==> config.mk <==
export PLATFORM = ihp-sg13g2
export DESIGN_NAME = count_snapshot_flat
export DESIGN_NICKNAME = d
export VERILOG_FILES = /design/src/rtl/count_snapshot_if.sv /design/src/rtl/count_snapshot.sv /design/src/flat_wrapper.sv
export SDC_FILE = /design/constraint.sdc
export NUM_CORES = 1
export LEC_CHECK = 0
export ABC_AREA = 1
export BUFFER_PORTS_ARGS = -buffer_cell sg13g2_buf_1
export CAP_MARGIN = 20
export CORE_MARGIN = 30
export CORE_UTILIZATION = 60
export DETAILED_ROUTE_END_ITERATION = 8
export GPL_ROUTABILITY_DRIVEN = 1
export PLACE_DENSITY = 0.93
export SLEW_MARGIN = 40
export SYNTH_ARGS = -nofsm -noshare
export SYNTH_HDL_FRONTEND = slang
export SYNTH_SLANG_ARGS = --single-unit
==> constraint.sdc <==
create_clock -name clock -period 4.95 [get_ports clock]
set_input_delay 0.495 -clock clock [delete_from_list [all_inputs] [get_ports clock]]
set_output_delay 0.495 -clock clock [all_outputs]
set_load 0.01 [all_outputs]
==> src/rtl/count_snapshot_if.sv <==
// count_snapshot_if
// Snapshot delivery bus between count_snapshot (master) and its consumer
// (slave). Carries a valid/ready handshake plus the settled count, the
// modular delta since the previous accepted snapshot, the wrap flag and the
// forced-capture error flag.
//
// Signals:
//   snap_valid  master->slave  snapshot fields are valid
//   snap_ready  slave->master  consumer accepts the snapshot
//   snap_value  master->slave  settled counter value
//   snap_delta  master->slave  snap_value minus previous accepted value
//   snap_wrap   master->slave  counter wrapped since previous accepted value
//   snap_err    master->slave  capture was forced without agreement
interface count_snapshot_if #(
    parameter int WIDTH = 32
);
    logic             snap_valid;
    logic             snap_ready;
    logic [WIDTH-1:0] snap_value;
    logic [WIDTH-1:0] snap_delta;
    logic             snap_wrap;
    logic             snap_err;

    modport master (
        output snap_valid,
        output snap_value,
        output snap_delta,
        output snap_wrap,
        output snap_err,
        input  snap_ready
    );

    modport slave (
        input  snap_valid,
        input  snap_value,
        input  snap_delta,
        input  snap_wrap,
        input  snap_err,
        output snap_ready
    );
endinterface

==> src/rtl/count_snapshot.sv <==
// count_snapshot
// Samples the asynchronously settling q bus of a ripple counter. A free
// running three-stage chain brings the bus into the clock domain; on a
// capture request the block waits until two consecutive synchronised samples
// agree (or forces a flagged capture after MAX_TRIES attempts), then presents
// the value, the modular delta from the last accepted snapshot and a wrap
// flag on a valid/ready bus.
//
// Parameters:
//   WIDTH      counter width, must match the ripple counter
//   MAX_TRIES  settle attempts before a forced capture (2..255)
//
// Ports:
//   clock    sampling clock, rising edge
//   reset    asynchronous active-low reset
//   cnt_in   raw ripple counter bus, asynchronous to clock
//   cap_req  capture request, honoured in IDLE and on a HOLD handshake
//   busy     high while settling or holding a snapshot
//   snap     snapshot delivery bus (master side)
module count_snapshot #(
    parameter int WIDTH     = 32,
    parameter int MAX_TRIES = 8
) (
    input  logic             clock,
    input  logic             reset,
    input  logic [WIDTH-1:0] cnt_in,
    input  logic             cap_req,
    output logic             busy,
    count_snapshot_if.master snap
);

    localparam int TRIES_W = $clog2(MAX_TRIES) + 1;
    localparam logic [TRIES_W-1:0] TRIES_LAST = TRIES_W'(MAX_TRIES - 1);

    typedef enum logic [1:0] {
        IDLE   = 2'd0,
        SETTLE = 2'd1,
        HOLD   = 2'd2
    } state_t;

    state_t             state_q,      state_d;
    logic [WIDTH-1:0]   r1_q,         r1_d;
    logic [WIDTH-1:0]   r2_q,         r2_d;
    logic [WIDTH-1:0]   r3_q,         r3_d;
    logic [TRIES_W-1:0] tries_q,      tries_d;
    logic [WIDTH-1:0]   last_value_q, last_value_d;
    logic [WIDTH-1:0]   snap_value_q, snap_value_d;
    logic [WIDTH-1:0]   snap_delta_q, snap_delta_d;
    logic               snap_wrap_q,  snap_wrap_d;
    logic               snap_err_q,   snap_err_d;
    logic               snap_valid_q, snap_valid_d;
    logic               busy_q,       busy_d;
    logic               stable;

    // Next-state logic. The sync chain shifts every cycle regardless of the
    // FSM so the stability test always looks at fresh samples. busy and
    // snap_valid are decoded from the next state and registered, keeping
    // every output a plain flop.
    always_comb begin
        r1_d         = cnt_in;
        r2_d         = r1_q;
        r3_d         = r2_q;
        state_d      = state_q;
        tries_d      = tries_q;
        last_value_d = last_value_q;
        snap_value_d = snap_value_q;
        snap_delta_d = snap_delta_q;
        snap_wrap_d  = snap_wrap_q;
        snap_err_d   = snap_err_q;

        stable = (r2_q == r3_q);

        case (state_q)
            IDLE: begin
                if (cap_req) begin
                    state_d = SETTLE;
                    tries_d = '0;
                end
            end
            SETTLE: begin
                // A forced capture still takes r2 so the consumer gets the
                // freshest sample, with snap_err marking it as unreliable.
                if (stable || (tries_q == TRIES_LAST)) begin
                    snap_value_d = r2_q;
                    snap_delta_d = r2_q - last_value_q;
                    snap_wrap_d  = (r2_q < last_value_q);
                    snap_err_d   = !stable;
                    state_d      = HOLD;
                end else begin
                    tries_d = tries_q + TRIES_W'(1);
                end
            end
            HOLD: begin
                // Requests without a handshake are dropped, not queued.
                if (snap.snap_ready) begin
                    last_value_d = snap_value_q;
                    if (cap_req) begin
                        state_d = SETTLE;
                        tries_d = '0;
                    end else begin
                        state_d = IDLE;
                    end
                end
            end
            default: begin
                state_d = IDLE;
            end
        endcase

        busy_d       = (state_d != IDLE);
        snap_valid_d = (state_d == HOLD);
    end

    // State registers; reset discards any snapshot in flight.
    always_ff @(posedge clock or negedge reset) begin
        if (!reset) begin
            state_q      <= IDLE;
            r1_q         <= '0;
            r2_q         <= '0;
            r3_q         <= '0;
            tries_q      <= '0;
            last_value_q <= '0;
            snap_value_q <= '0;
            snap_delta_q <= '0;
            snap_wrap_q  <= 1'b0;
            snap_err_q   <= 1'b0;
            snap_valid_q <= 1'b0;
            busy_q       <= 1'b0;
        end else begin
            state_q      <= state_d;
            r1_q         <= r1_d;
            r2_q         <= r2_d;
            r3_q         <= r3_d;
            tries_q      <= tries_d;
            last_value_q <= last_value_d;
            snap_value_q <= snap_value_d;
            snap_delta_q <= snap_delta_d;
            snap_wrap_q  <= snap_wrap_d;
            snap_err_q   <= snap_err_d;
            snap_valid_q <= snap_valid_d;
            busy_q       <= busy_d;
        end
    end

    assign busy            = busy_q;
    assign snap.snap_valid = snap_valid_q;
    assign snap.snap_value = snap_value_q;
    assign snap.snap_delta = snap_delta_q;
    assign snap.snap_wrap  = snap_wrap_q;
    assign snap.snap_err   = snap_err_q;

endmodule

==> src/flat_wrapper.sv <==
// flat-port wrapper written by rule: the top's interface ports become plain ports
module count_snapshot_flat 
#(
    parameter int WIDTH     = 32,
    parameter int MAX_TRIES = 8
)
  (clock, reset, cnt_in, cap_req, busy, snap_snap_valid, snap_snap_value, snap_snap_delta, snap_snap_wrap, snap_snap_err, snap_snap_ready);
  count_snapshot_if #(.WIDTH(WIDTH)) snap_i ();
  input  logic clock;
  input  logic reset;
  input  logic [WIDTH-1:0] cnt_in;
  input  logic cap_req;
  output logic busy;
  output wire logic [$bits(snap_i.snap_valid)-1:0] snap_snap_valid;
  output wire logic [$bits(snap_i.snap_value)-1:0] snap_snap_value;
  output wire logic [$bits(snap_i.snap_delta)-1:0] snap_snap_delta;
  output wire logic [$bits(snap_i.snap_wrap)-1:0] snap_snap_wrap;
  output wire logic [$bits(snap_i.snap_err)-1:0] snap_snap_err;
  input wire logic [$bits(snap_i.snap_ready)-1:0] snap_snap_ready;
  assign snap_snap_valid = snap_i.snap_valid;
  assign snap_snap_value = snap_i.snap_value;
  assign snap_snap_delta = snap_i.snap_delta;
  assign snap_snap_wrap = snap_i.snap_wrap;
  assign snap_snap_err = snap_i.snap_err;
  assign snap_i.snap_ready = snap_snap_ready;
  count_snapshot #(.WIDTH(WIDTH), .MAX_TRIES(MAX_TRIES)) u_core (.clock(clock), .reset(reset), .cnt_in(cnt_in), .cap_req(cap_req), .busy(busy), .snap(snap_i));
endmodule
==> results.md, run 1 <==
* Congestion Overflow GR at 0
* PwrDens at 279.7 nW/um^2
* RePlAce Congestion at 0.5205
* Worst-Skew Late Latency at 0.29 ns
* Routed vias/inst at 6.086
* FP Rows at 41
* Final Util at 0.7178
* Clock share of power at 0.279
* Clock root cell: buf_8
* Main synth FF type: dfrbpq_1
* Setup_tns at 0 ns
* # nets final at 978
* DR WL/cell at 28.30 um
* Via count at 5745
* Clock skew at 0.005958 ns
* Clock sink count at 201
* GRT Total Usage at 0.07225
* Seq/Total Area, Yosys at 0.6522
* Largest net degree at the start of global routing at 9
* Period minus WS final at 2.370 ns
* CP Capture Type: flip-flop
* Fmax at 421.9 MHz
* Area grow syn2layout at 16.36%
* IO Pins at 104
* Tcrit/Tclk final at 0.4788
* Tapcells at 0
* Final setup fails at 0
* Clock transition at path regs at 0.03 ns
* CTS Hold Buffers Added at 0
* Switching Share at 0.2142
* Post-synth top area cell: dfrbpq_1
* P_leak at 571.4 nW
* Number of DRC markers in iteration 0 at 324
* Slew Limit Headroom at 0.8857
* Comb power frac at 0.155
* Die area at 47800 um^2
* Diode count at 0
* Ranking of synthesized cells by area: dfrbpq_1 65%, nand2_1 4.7%, xor2_1 4.4%
* Die X at 218.6 um
* Post-DP HPWL at 20740 um
* Multi-input gate area at 4757 um^2
* First-pass GRT wire length at 40820 um
* DP Area at 16130 um^2
* Avg Inst Size Synth at 19.68 um^2
* Worst Hold Class: reg -> reg
* Synthesized Nets at 803
* Number of CTS-inserted buffers at 31
* Most frequent cells in the layout: 201 x dfrbpq_1, 160 x buf_1, 98 x nand2_1
* H-Tree Depth at 2
* Power Internal at 0.003861 W
* Antenna violations before repair at 0
* CTS max path bufs at 3
* Final Max Slew Viols at 0
* Yosys cell types at 26
* Critical path type: reg -> reg
* Status: completed
* CTS tree: done
* Synthesis-stage register bit count at 201
* Synth top area share at 0.6522
* Vias in the first global route at 5720
* Max-Cap Viols at 0
* Synthesized area at 15100 um^2
* Vert. Die Dim at 218.6 um
* Startpoint types: flip-flop
* Layout cell share with drive strength beyond 1 at 0.09004
* Sequential Area at 9847 um^2
* Fill count at 986
* Sequential Power Share at 0.566
* Initial Util at 0.6169
* Unrepaired setup endpoints after global routing: no
* Port bufs at 103
* Peak supply drop at 3.302 mV
* Arrival @ worst endpoint at 2.52 ns
* Sw Pwr at 0.001053 W
* # DRC at 0
* Setup Buffers After CTS at 0
* Post-DRT Antenna Nets at 0
* Post-route cell area at 17570 um^2
* Syn. warnings at 1
* Worst Tran Pin Value at 0.2866 ns
* Worst-path fanout max at 8
* CORE AREA at 24470 um^2
* Commonest non-fill, non-tap cell in the layout: dfrbpq_1
* Max-fanout violation count at 0
* Final wirelength at 26710 um
* Cells after synthesis at 767
* Endpoints failing hold at 0
* Drt first pass iters at 5
* Worst endpoint required time at 5.10 ns
* Post_cts resized at 0
critical path, cell delays in order (launching register included):
cell      delay, ns
dfrbpq_1       0.22
xnor2_1        0.11
nand2_1        0.06
nor4_1         0.24
nand4_1        0.21
or2_1          0.18
o21ai_1        0.06
nand2_1        0.18
buf_1          0.18
buf_1          0.17
buf_1          0.17
buf_1          0.16
buf_1          0.16
o21ai_1        0.12
sequential cells by signal (all words and copies together) (netlist names):
name                    cells
u_core.snap.snap_err        1
u_core.snap.snap_delta     32
u_core.r2_q                32
u_core.tries_q              4
u_core.r3_q                32
u_core.busy                 1
u_core.last_value_q        32
u_core.snap.snap_valid      1
u_core.r1_q                32
u_core.snap.snap_value     32
u_core.state_q              1
u_core.snap.snap_wrap       1
cell usage after synthesis (all sizes together), types with 3 or more instances:
cell type	n
o21ai	47
nor2	91
nand3	11
xnor2	13
nand2	139
mux2	28
nand2b	16
a22oi	3
a21oi	60
inv	64
nand4	4
and2	4
nor2b	11
nor4	8
dfrbpq	201
xor2	46
buf	18
metal layers:
| layer | wire (um) | up-vias | GRT usage |
|---|---|---|---|
| Metal2 | 14850 | 2650 | 0.1898 |
| Metal1 | - | 2977 | - |
| Metal4 | 725 | 0 | 0.00009079 |
| Metal3 | 11140 | 118 | 0.1079 |
| Metal5 | 0 | - | 0 |
metrics by stage:
stage | setup slack [ns] | total power, W | std cells | hold slack [ns]
6_report | 2.580 | 0.004914 | 944 | 0.1902
5_1_grt | 2.411 | 0.005106 | 944 | 0.1919
4_1_cts | 2.595 | 0.004947 | 944 | 0.1851
3_5_place_dp | 2.638 | 0.003570 | 909 | 0.1842
3_3_place_gp | 2.710 | 0.003531 | 909 | 0.1847
2_1_floorplan | 3.020 | 0.003229 | 767 | 0.1836
final timing paths:
kind                                 start                         end  slack, ns  depth (start not counted)
setup / recovery           u_core.r2_q[20]  u_core.snap.snap_value[13]       2.58                         13
hold / removal             u_core.r1_q[25]             u_core.r2_q[25]       0.19                          0
setup reg to reg           u_core.r2_q[20]  u_core.snap.snap_value[13]       2.58                         13
hold reg to reg            u_core.r1_q[25]             u_core.r2_q[25]       0.19                          0
max in group asynchronous            reset             u_core.r3_q[13]       3.03                          6
min in group asynchronous            reset              u_core.r1_q[0]       0.61                          1
logic make-up after synthesis:
family / Yosys count / synth area share
flops: 201 / 0.6522
simple gates: 286 / 0.1567
xor+xnor: 59 / 0.05672
compound gates: 111 / 0.06801
buf+inv: 82 / 0.03269
mux: 28 / 0.03365
area by class of cell:
class | instances | share of cell area
clock buffers | 34 | 0.08160
clock inverters | 1 | 0.0003099
inverters | 64 | 0.02066
multi-input cells | 484 | 0.2708
flip-flops and latches | 201 | 0.5605
repair buffers | 160 | 0.06610
power groups by stage:
stage                     Clock, W  Combinational (W)  Sequential, W
after floorplan                  0           0.000419        0.00281
after global placement           0           0.000751        0.00278
after detailed placement         0           0.000776        0.00279
after CTS                  0.00138           0.000786        0.00278
after global routing       0.00143           0.000867        0.00281
final                      0.00137           0.000764        0.00278
(Power assumes the default switching activity.)
==> inputs of run 2 (changes only) <==
--- a/config.mk
+++ b/config.mk
@@ -5,14 +5,14 @@
 export SDC_FILE = /design/constraint.sdc
 export NUM_CORES = 1
 export LEC_CHECK = 0
-export ABC_AREA = 1
+export ABC_AREA = 0
 export BUFFER_PORTS_ARGS = -buffer_cell sg13g2_buf_1
 export CAP_MARGIN = 20
 export CORE_MARGIN = 30
-export CORE_UTILIZATION = 60
+export CORE_UTILIZATION = 52
 export DETAILED_ROUTE_END_ITERATION = 8
 export GPL_ROUTABILITY_DRIVEN = 1
-export PLACE_DENSITY = 0.93
+export PLACE_DENSITY = 0.86
 export SLEW_MARGIN = 40
 export SYNTH_ARGS = -nofsm -noshare
 export SYNTH_HDL_FRONTEND = slang
==> constraint.sdc (replaced) <==
create_clock -name clock -period 2.1 [get_ports clock]
set_input_delay 0.21 -clock clock [delete_from_list [all_inputs] [get_ports clock]]
set_output_delay 0.21 -clock clock [all_outputs]
set_load 0.01 [all_outputs]
==> results.md, run 2 <==
* Clock skew at 0.007364 ns (+0.001406 ns)
* Largest net degree at the start of global routing at 9 (unchanged)
* Most frequent cells in the layout: 206 x buf_1, 189 x dfrbpq_1, 78 x mux2_1
* Vias in the first global route at 6137 (+7.3%)
* Die X at 233.9 um (+7.0%)
* Final Max Slew Viols at 0 (unchanged)
* Port bufs at 103 (unchanged)
* Unrepaired setup endpoints after global routing: yes
* Sw Pwr at 0.002859 W (+170%)
* Initial Util at 0.5338 (-0.08311)
* Die area at 54730 um^2 (+15%)
* Vert. Die Dim at 233.9 um (+7.0%)
* Synthesized area at 15730 um^2 (+4.2%)
* GRT Total Usage at 0.06774 (-0.004512)
* # nets final at 1009 (+3.2%)
* Worst endpoint required time at 2.28 ns (-2.82 ns)
* CORE AREA at 29470 um^2 (+20%)
* Synth top area share at 0.6259 (-0.02632)
* Post-placement cell count at 884 (-2.8%)
* Clock sink count at 201 (unchanged)
* Number of CTS-inserted buffers at 31 (unchanged)
* Hold EP: u_core.snap.snap_valid
* Synthesis-stage register bit count at 201 (unchanged)
* Max-Cap Viols at 0 (unchanged)
* CP Capture Type: flip-flop
* Hold_sp: snap_snap_ready
* Switching Share at 0.2237 (+0.009488)
* Startpoint types: flip-flop
* Sequential Power Share at 0.542 (-0.024)
* CTS tree: done
* Seq/Total Area, Yosys at 0.6259 (-0.02632)
* Critical path type: reg -> reg
* Antenna violations before repair at 0 (unchanged)
* Drt first pass iters at 4 (-1)
* Post-synth top cells: 201 x dfrbpq_1, 78 x mux2_1, 51 x xor2_1, 44 x a21oi_1, 43 x nor2_1
* Power Internal at 0.009921 W (+160%)
* Overall power at 0.01278 W (+160%)
* Avg Inst Size Synth at 22.10 um^2 (+12%)
* Final Util at 0.6518 (-0.06600)
* Clock transition at path regs at 0.03 ns (about the same)
* Yosys cell types at 33 (+27%)
* # DRC at 0 (unchanged)
* Syn. warnings at 1 (unchanged)
* H-Tree Depth at 2 (unchanged)
* Clock share of power at 0.254 (-0.025)
* Main synth FF type: dfrbpq_1
* Period minus WS final at 2.134 ns (-0.2359 ns)
* Peak supply drop at 7.479 mV (+130%)
* Max-fanout violation count at 0 (unchanged)
* Layout cell share with drive strength beyond 1 at 0.1015 (+0.01150)
* RePlAce Congestion at 0.5219 (+0.27%)
* Commonest non-fill, non-tap cell in the layout: buf_1
* Worst Tran Pin Value at 0.4966 ns (+0.2100 ns)
* First-pass GRT wire length at 43440 um (+6.4%)
* CTS max path bufs at 3 (unchanged)
* Number of DRC markers in iteration 0 at 284 (-12%)
* Worst-Skew Late Latency at 0.30 ns (about the same)
* DR WL/cell at 29.58 um (+4.5%)
* Slew Limit Headroom at 0.8019 (-0.08374)
* Fmax at 468.5 MHz (+11%)
* Endpoints failing hold at 0 (unchanged)
* WHS Path Cells at 2 (+2)
* Routed vias/inst at 6.117 (+0.51%)
* Via count at 5964 (+3.8%)
* Non-Filler Instances at 975 (+3.3%)
* Arrival @ worst endpoint at 2.31 ns (-0.21 ns)
* Area grow syn2layout at 22.11%
* Comb power frac at 0.205 (+0.050)
* Cells after synthesis at 712 (-7.2%)
* Congestion Overflow GR at 0 (unchanged)
* Final wirelength at 28840 um (+8.0%)
* Status: complete, but fails checks
* Synthesized Nets at 748 (-6.8%)
* Flop2flop setup slack at -0.03 ns (-2.61 ns)
* Fill count at 1296 (+31%)
* Tcrit/Tclk final at 1.016 (+0.5375)
* IO Pins at 104 (unchanged)
* R2r startpoint: u_core.r2_q[18]
* Post-DP HPWL at 21620 um (+4.2%)
* P_leak at 802.3 nW (+40%)
* Worst Hold Class: in -> reg
* Ranking of synthesized cells by area: dfrbpq_1 63%, mux2_1 9.0%, xor2_1 4.7%
* Worst-path fanout max at 4 (-4)
* Final setup fails at 4 (+4)
* Clock root cell: buf_8
* FP Rows at 45 (+9.8%)
* Final WS setup at -0.03431 ns (-2.614 ns)
* Failing checks: setup timing
* Reg2reg end: u_core.snap.snap_delta[31]
* Post-DRT Antenna Nets at 0 (unchanged)
* Most common cell in the synthesized netlist: dfrbpq_1
* Post-synth top area cell: dfrbpq_1
* Diode count at 0 (unchanged)
* Worst R2R Path Depth at 16 (+3)
* PwrDens at 665.3 nW/um^2 (+140%)
* Placement Setup Slack at -0.1481 ns (-2.786 ns)
* Tapcells at 0 (unchanged)
-- run 2: critical path, stage by stage (launching register included) --
cell	delay (ns)
dfrbpq_2	0.20
xnor2_1	0.11
buf_1	0.13
nand3b_1	0.10
a22oi_1	0.13
nand2b_2	0.14
buf_1	0.09
a21oi_2	0.04
nor4_2	0.20
o21ai_1	0.13
o21ai_1	0.06
a221oi_1	0.09
buf_2	0.13
a221oi_1	0.19
nor3_2	0.07
xnor2_1	0.10
mux2_1	0.12
-- run 2: cells by family after synthesis --
group                  Yosys count  synth area share
flip-flops                     201            0.6259
AND/OR/NAND/NOR                187            0.1062
multiplexers                    79           0.09122
AO/OA/AOI/OAI                   96           0.05996
XOR/XNOR                        85           0.07842
buffers and inverters           64           0.03829
-- run 2: area by class of cell --
cell class | instances | area (um^2) | area share
Inverter | 26 | 143.3 | 0.007461
Clock inverter | 1 | 5.443 | 0.0002833
Clock buffer | 34 | 1433 | 0.07461
Sequential cell | 201 | 9869 | 0.5137
Timing Repair Buffer | 266 | 2395 | 0.1247
Multi-Input combinational cell | 447 | 5365 | 0.2793
-- run 2: power groups by stage --
stage	registers (W)	clock network [W]	logic, W
finish	0.00692	0.00324	0.00262
global route	0.00701	0.00340	0.00291
global placement	0.00692	0	0.00240
CTS	0.00692	0.00326	0.00256
detailed placement	0.00695	0	0.00246
floorplan	0.00693	0	0.00152
-- run 2: what timing repair did --
| action | in CTS | in global routing |
|---|---|---|
| hold buffers | 32 | 0 |
| pin swaps | 18 | 37 |
| cloned | 0 | 0 |
| setup endpoints to repair | 6 | 14 |
| gates resized for setup | 10 | 27 |
| endpoints found under the hold margin | 32 | 0 |
| setup buffers | 11 | 18 |
-- run 2: how the worst max path moves through the flow --
stage,startpoint,slack [ns],cells past startpoint,endpoint
2_1_floorplan,u_core.r2_q[18],0.06,15,u_core.snap.snap_delta[31]
3_3_place_gp,u_core.last_value_q[9],-0.03,14,u_core.snap.snap_delta[28]
3_5_place_dp,u_core.last_value_q[9],-0.15,14,u_core.snap.snap_delta[28]
4_1_cts,u_core.r2_q[15],0.0001,14,u_core.snap.snap_delta[31]
5_1_grt,u_core.last_value_q[7],-0.21,16,u_core.snap.snap_delta[28]
6_report,u_core.r2_q[18],-0.03,16,u_core.snap.snap_delta[31]
-- run 2: layer usage --
metal | wire length (um) | GRT usage | vias up
Metal1 | - | - | 3112
Metal2 | 15770 | 0.1726 | 2711
Metal3 | 12110 | 0.1046 | 141
Metal4 | 963 | 0.001195 | 0
Metal5 | 0 | 0 | -
-- run 2: stage by stage --
stage / hold slack (ns) / setup TNS [ns] / cell area [um^2]
4_1_cts: 0.09582 / 0 / 18980
6_report: 0.1123 / -0.06962 / 19210
3_3_place_gp: 0.1842 / -0.03269 / 16900
5_1_grt: 0.1115 / -1.497 / 19210
2_1_floorplan: 0.1836 / 0 / 15730
3_5_place_dp: 0.1842 / -0.5419 / 16900
==> inputs of run 3 (changes only) <==
==> constraint.sdc (replaced) <==
create_clock -name clock -period 2.1 [get_ports clock]
set_input_delay 0.42 -clock clock [delete_from_list [all_inputs] [get_ports clock]]
set_output_delay 0.42 -clock clock [all_outputs]
set_load 0.01 [all_outputs]
==> results.md, run 3 (synthesis gave the netlist of run 2 again) <==
* Die X at 233.9 um (unchanged)
* Top Layer Used: Metal5
* Final setup fails at 1 (-3)
* Arrival @ worst endpoint at 2.28 ns (-0.03 ns)
* Sw Pwr at 0.002835 W (-0.86%)
* Worst-path fanout max at 6 (+2)
* Failing checks: setup timing
* Period minus WS final at 2.104 ns (-0.03009 ns)
* Multi-input gate area at 5382 um^2 (+0.30%)
* Peak supply drop at 7.496 mV (+0.22%)
* Clock share of power at 0.256 (+0.002)
* RePlAce Congestion at 0.5238 (+0.36%)
* Sequential Power Share at 0.545 (+0.003)
* Largest net degree at the start of global routing at 9 (unchanged)
* Vert. Die Dim at 233.9 um (unchanged)
* CTS tree: done
* Most frequent cells in the layout: 206 x buf_1, 183 x dfrbpq_1, 78 x mux2_1
* Power Internal at 0.009880 W (-0.41%)
* Hold WS at 0.1892 ns (+0.07685 ns)
* Endpoints failing hold at 0 (unchanged)
* Final wirelength at 27820 um (-3.5%)
* Sequential Area at 9879 um^2 (+0.11%)
* Final WS setup at -0.004220 ns (+0.03009 ns)
* Die area at 54730 um^2 (unchanged)
* # DRC at 0 (unchanged)
* Switching Share at 0.2229 (-0.0007883)
* Fmax at 475.2 MHz (+1.4%)
* DR WL/cell at 29.50 um (-0.26%)
* Commonest non-fill, non-tap cell in the layout: buf_1
* Critical path type: reg -> reg
* Clock sink count at 201 (unchanged)
* Fill count at 1342 (+3.5%)
* Max-Cap Viols at 0 (unchanged)
* CTS max path bufs at 3 (unchanged)
* Initial Util at 0.5338 (unchanged)
* Diode count at 0 (unchanged)
* Vias in the first global route at 6100 (-0.60%)
* WL Metal3 at 11960 um (-1.3%)
* Metal2 wire length at 15140 um (-4.0%)
* Layout cell share with drive strength beyond 1 at 0.1156 (+0.01405)
* Antenna violations before repair at 0 (unchanged)
* Clock skew at 0.005111 ns (-0.002253 ns)
* P_leak at 820.5 nW (+2.3%)
* First-pass GRT wire length at 42020 um (-3.3%)
* GRT Total Usage at 0.06572 (-0.002021)
* DP Area at 16920 um^2 (+0.12%)
* H-Tree Depth at 2 (unchanged)
* Tapcells at 0 (unchanged)
* Metal4 wire length at 664 um (-31%)
* Area grow syn2layout at 18.78%
* CORE AREA at 29470 um^2 (unchanged)
* Routed vias/inst at 6.189 (+1.2%)
* Worst endpoint required time at 2.27 ns (about the same)
* Worst Tran Pin Value at 0.3600 ns (-0.1366 ns)
* Overall power at 0.01272 W (-0.51%)
* # nets final at 977 (-3.2%)
* FP Rows at 45 (unchanged)
* Worst-Skew Late Latency at 0.30 ns (about the same)
* Slew Limit Headroom at 0.8564 (+0.05449)
* Port bufs at 103 (unchanged)
* PwrDens at 680.5 nW/um^2 (+2.3%)
* Clock root cell: buf_8
* Comb power frac at 0.200 (-0.005)
* Post-DP HPWL at 21040 um (-2.7%)
* Placement Setup Slack at -0.09468 ns (+0.05340 ns)
* Post-route cell area at 18690 um^2 (-2.7%)
* Worst Hold Class: reg -> reg
* Via count at 5836 (-2.1%)
* Congestion Overflow GR at 0 (unchanged)
* Max-fanout violation count at 0 (unchanged)
* Post-DRT Antenna Nets at 0 (unchanged)
* Clock transition at path regs at 0.03 ns (about the same)
* Startpoint types: flip-flop
* Drt first pass iters at 4 (unchanged)
* CP Capture Type: flip-flop
* Number of CTS-inserted buffers at 31 (unchanged)
* Setup_tns at -0.004220 ns (+0.06540 ns)
* Final Max Slew Viols at 0 (unchanged)
* Status: complete, but fails checks
* Number of DRC markers in iteration 0 at 302 (+6.3%)
* Unrepaired setup endpoints after global routing: yes
* Tcrit/Tclk final at 1.002 (-0.01433)
* IO Pins at 104 (unchanged)
## run 3: cell count changes in the layout (fill, tap and decap cells not counted), moves of 2 or more
cell / before / now
buf_8: 12 / 9
a21oi_1: 39 / 37
dfrbpq_2: 12 / 18
nor2b_1: 25 / 22
nor2b_2: 1 / 4
dfrbpq_1: 189 / 183
buf_4: 4 / 7
dlygate4sd3_1: 32 / 0
a21oi_2: 5 / 7
## run 3: power by group through the flow
stage	Sequential, W	Clock (W)	Combinational [W]
floorplan	0.00693	0	0.00152
global placement	0.00692	0	0.00240
detailed placement	0.00695	0	0.00245
CTS	0.00692	0.00327	0.00250
global route	0.00703	0.00340	0.00283
finish	0.00693	0.00325	0.00254
## run 3: area by class of cell
type | count | area share
Sequential cell | 201 | 0.5287
Inverter | 26 | 0.007574
Multi-Input combinational cell | 447 | 0.2880
Clock buffer | 34 | 0.07671
Clock inverter | 1 | 0.0002913
Timing Repair Buffer | 234 | 0.09875
## run 3: final timing paths
kind	startpoint	end	slack, ns	cells after the start
min in group asynchronous	reset	u_core.last_value_q[5]	0.62	2
setup / recovery	u_core.last_value_q[6]	u_core.snap.snap_delta[30]	-0.004	15
hold reg to reg	u_core.r1_q[27]	u_core.r2_q[27]	0.19	0
setup reg to reg	u_core.last_value_q[6]	u_core.snap.snap_delta[30]	-0.004	15
max in group asynchronous	reset	u_core.r3_q[9]	1.05	4
hold / removal	u_core.r1_q[27]	u_core.r2_q[27]	0.19	0
## run 3: routing by layer
layer   vias to the layer above  GRT usage
Metal5                        -  0.0005065
Metal4                        4   0.001354
Metal3                      110     0.1033
Metal1                     3044          -
Metal2                     2678     0.1642
## run 3: critical path: stages (launching register included)
cell and delay [ns]:
dfrbpq_2 0.20, xor2_1 0.12, or2_1 0.12, buf_1 0.09
nor3_2 0.10, and3_2 0.23, nor4_2 0.06, nor4_2 0.20
o21ai_1 0.14, o21ai_1 0.06, a221oi_1 0.13, buf_1 0.11
a221oi_1 0.14, buf_2 0.12, xor2_1 0.10, a21oi_1 0.07
## run 3: repair_timing
item                                    in CTS  in global routing
pin swaps                                    8                 43
resized for setup                            4                 35
hold buffers                                 0                  0
endpoints found under the setup margin       5                 22
setup buffers                                8                 20
## run 3: through the flow
stage	std cells	util
after floorplan	712	-
after global placement	883	0.5741
after detailed placement	883	0.5741
after CTS	926	0.6255
after global routing	943	0.6340
final	943	0.6340
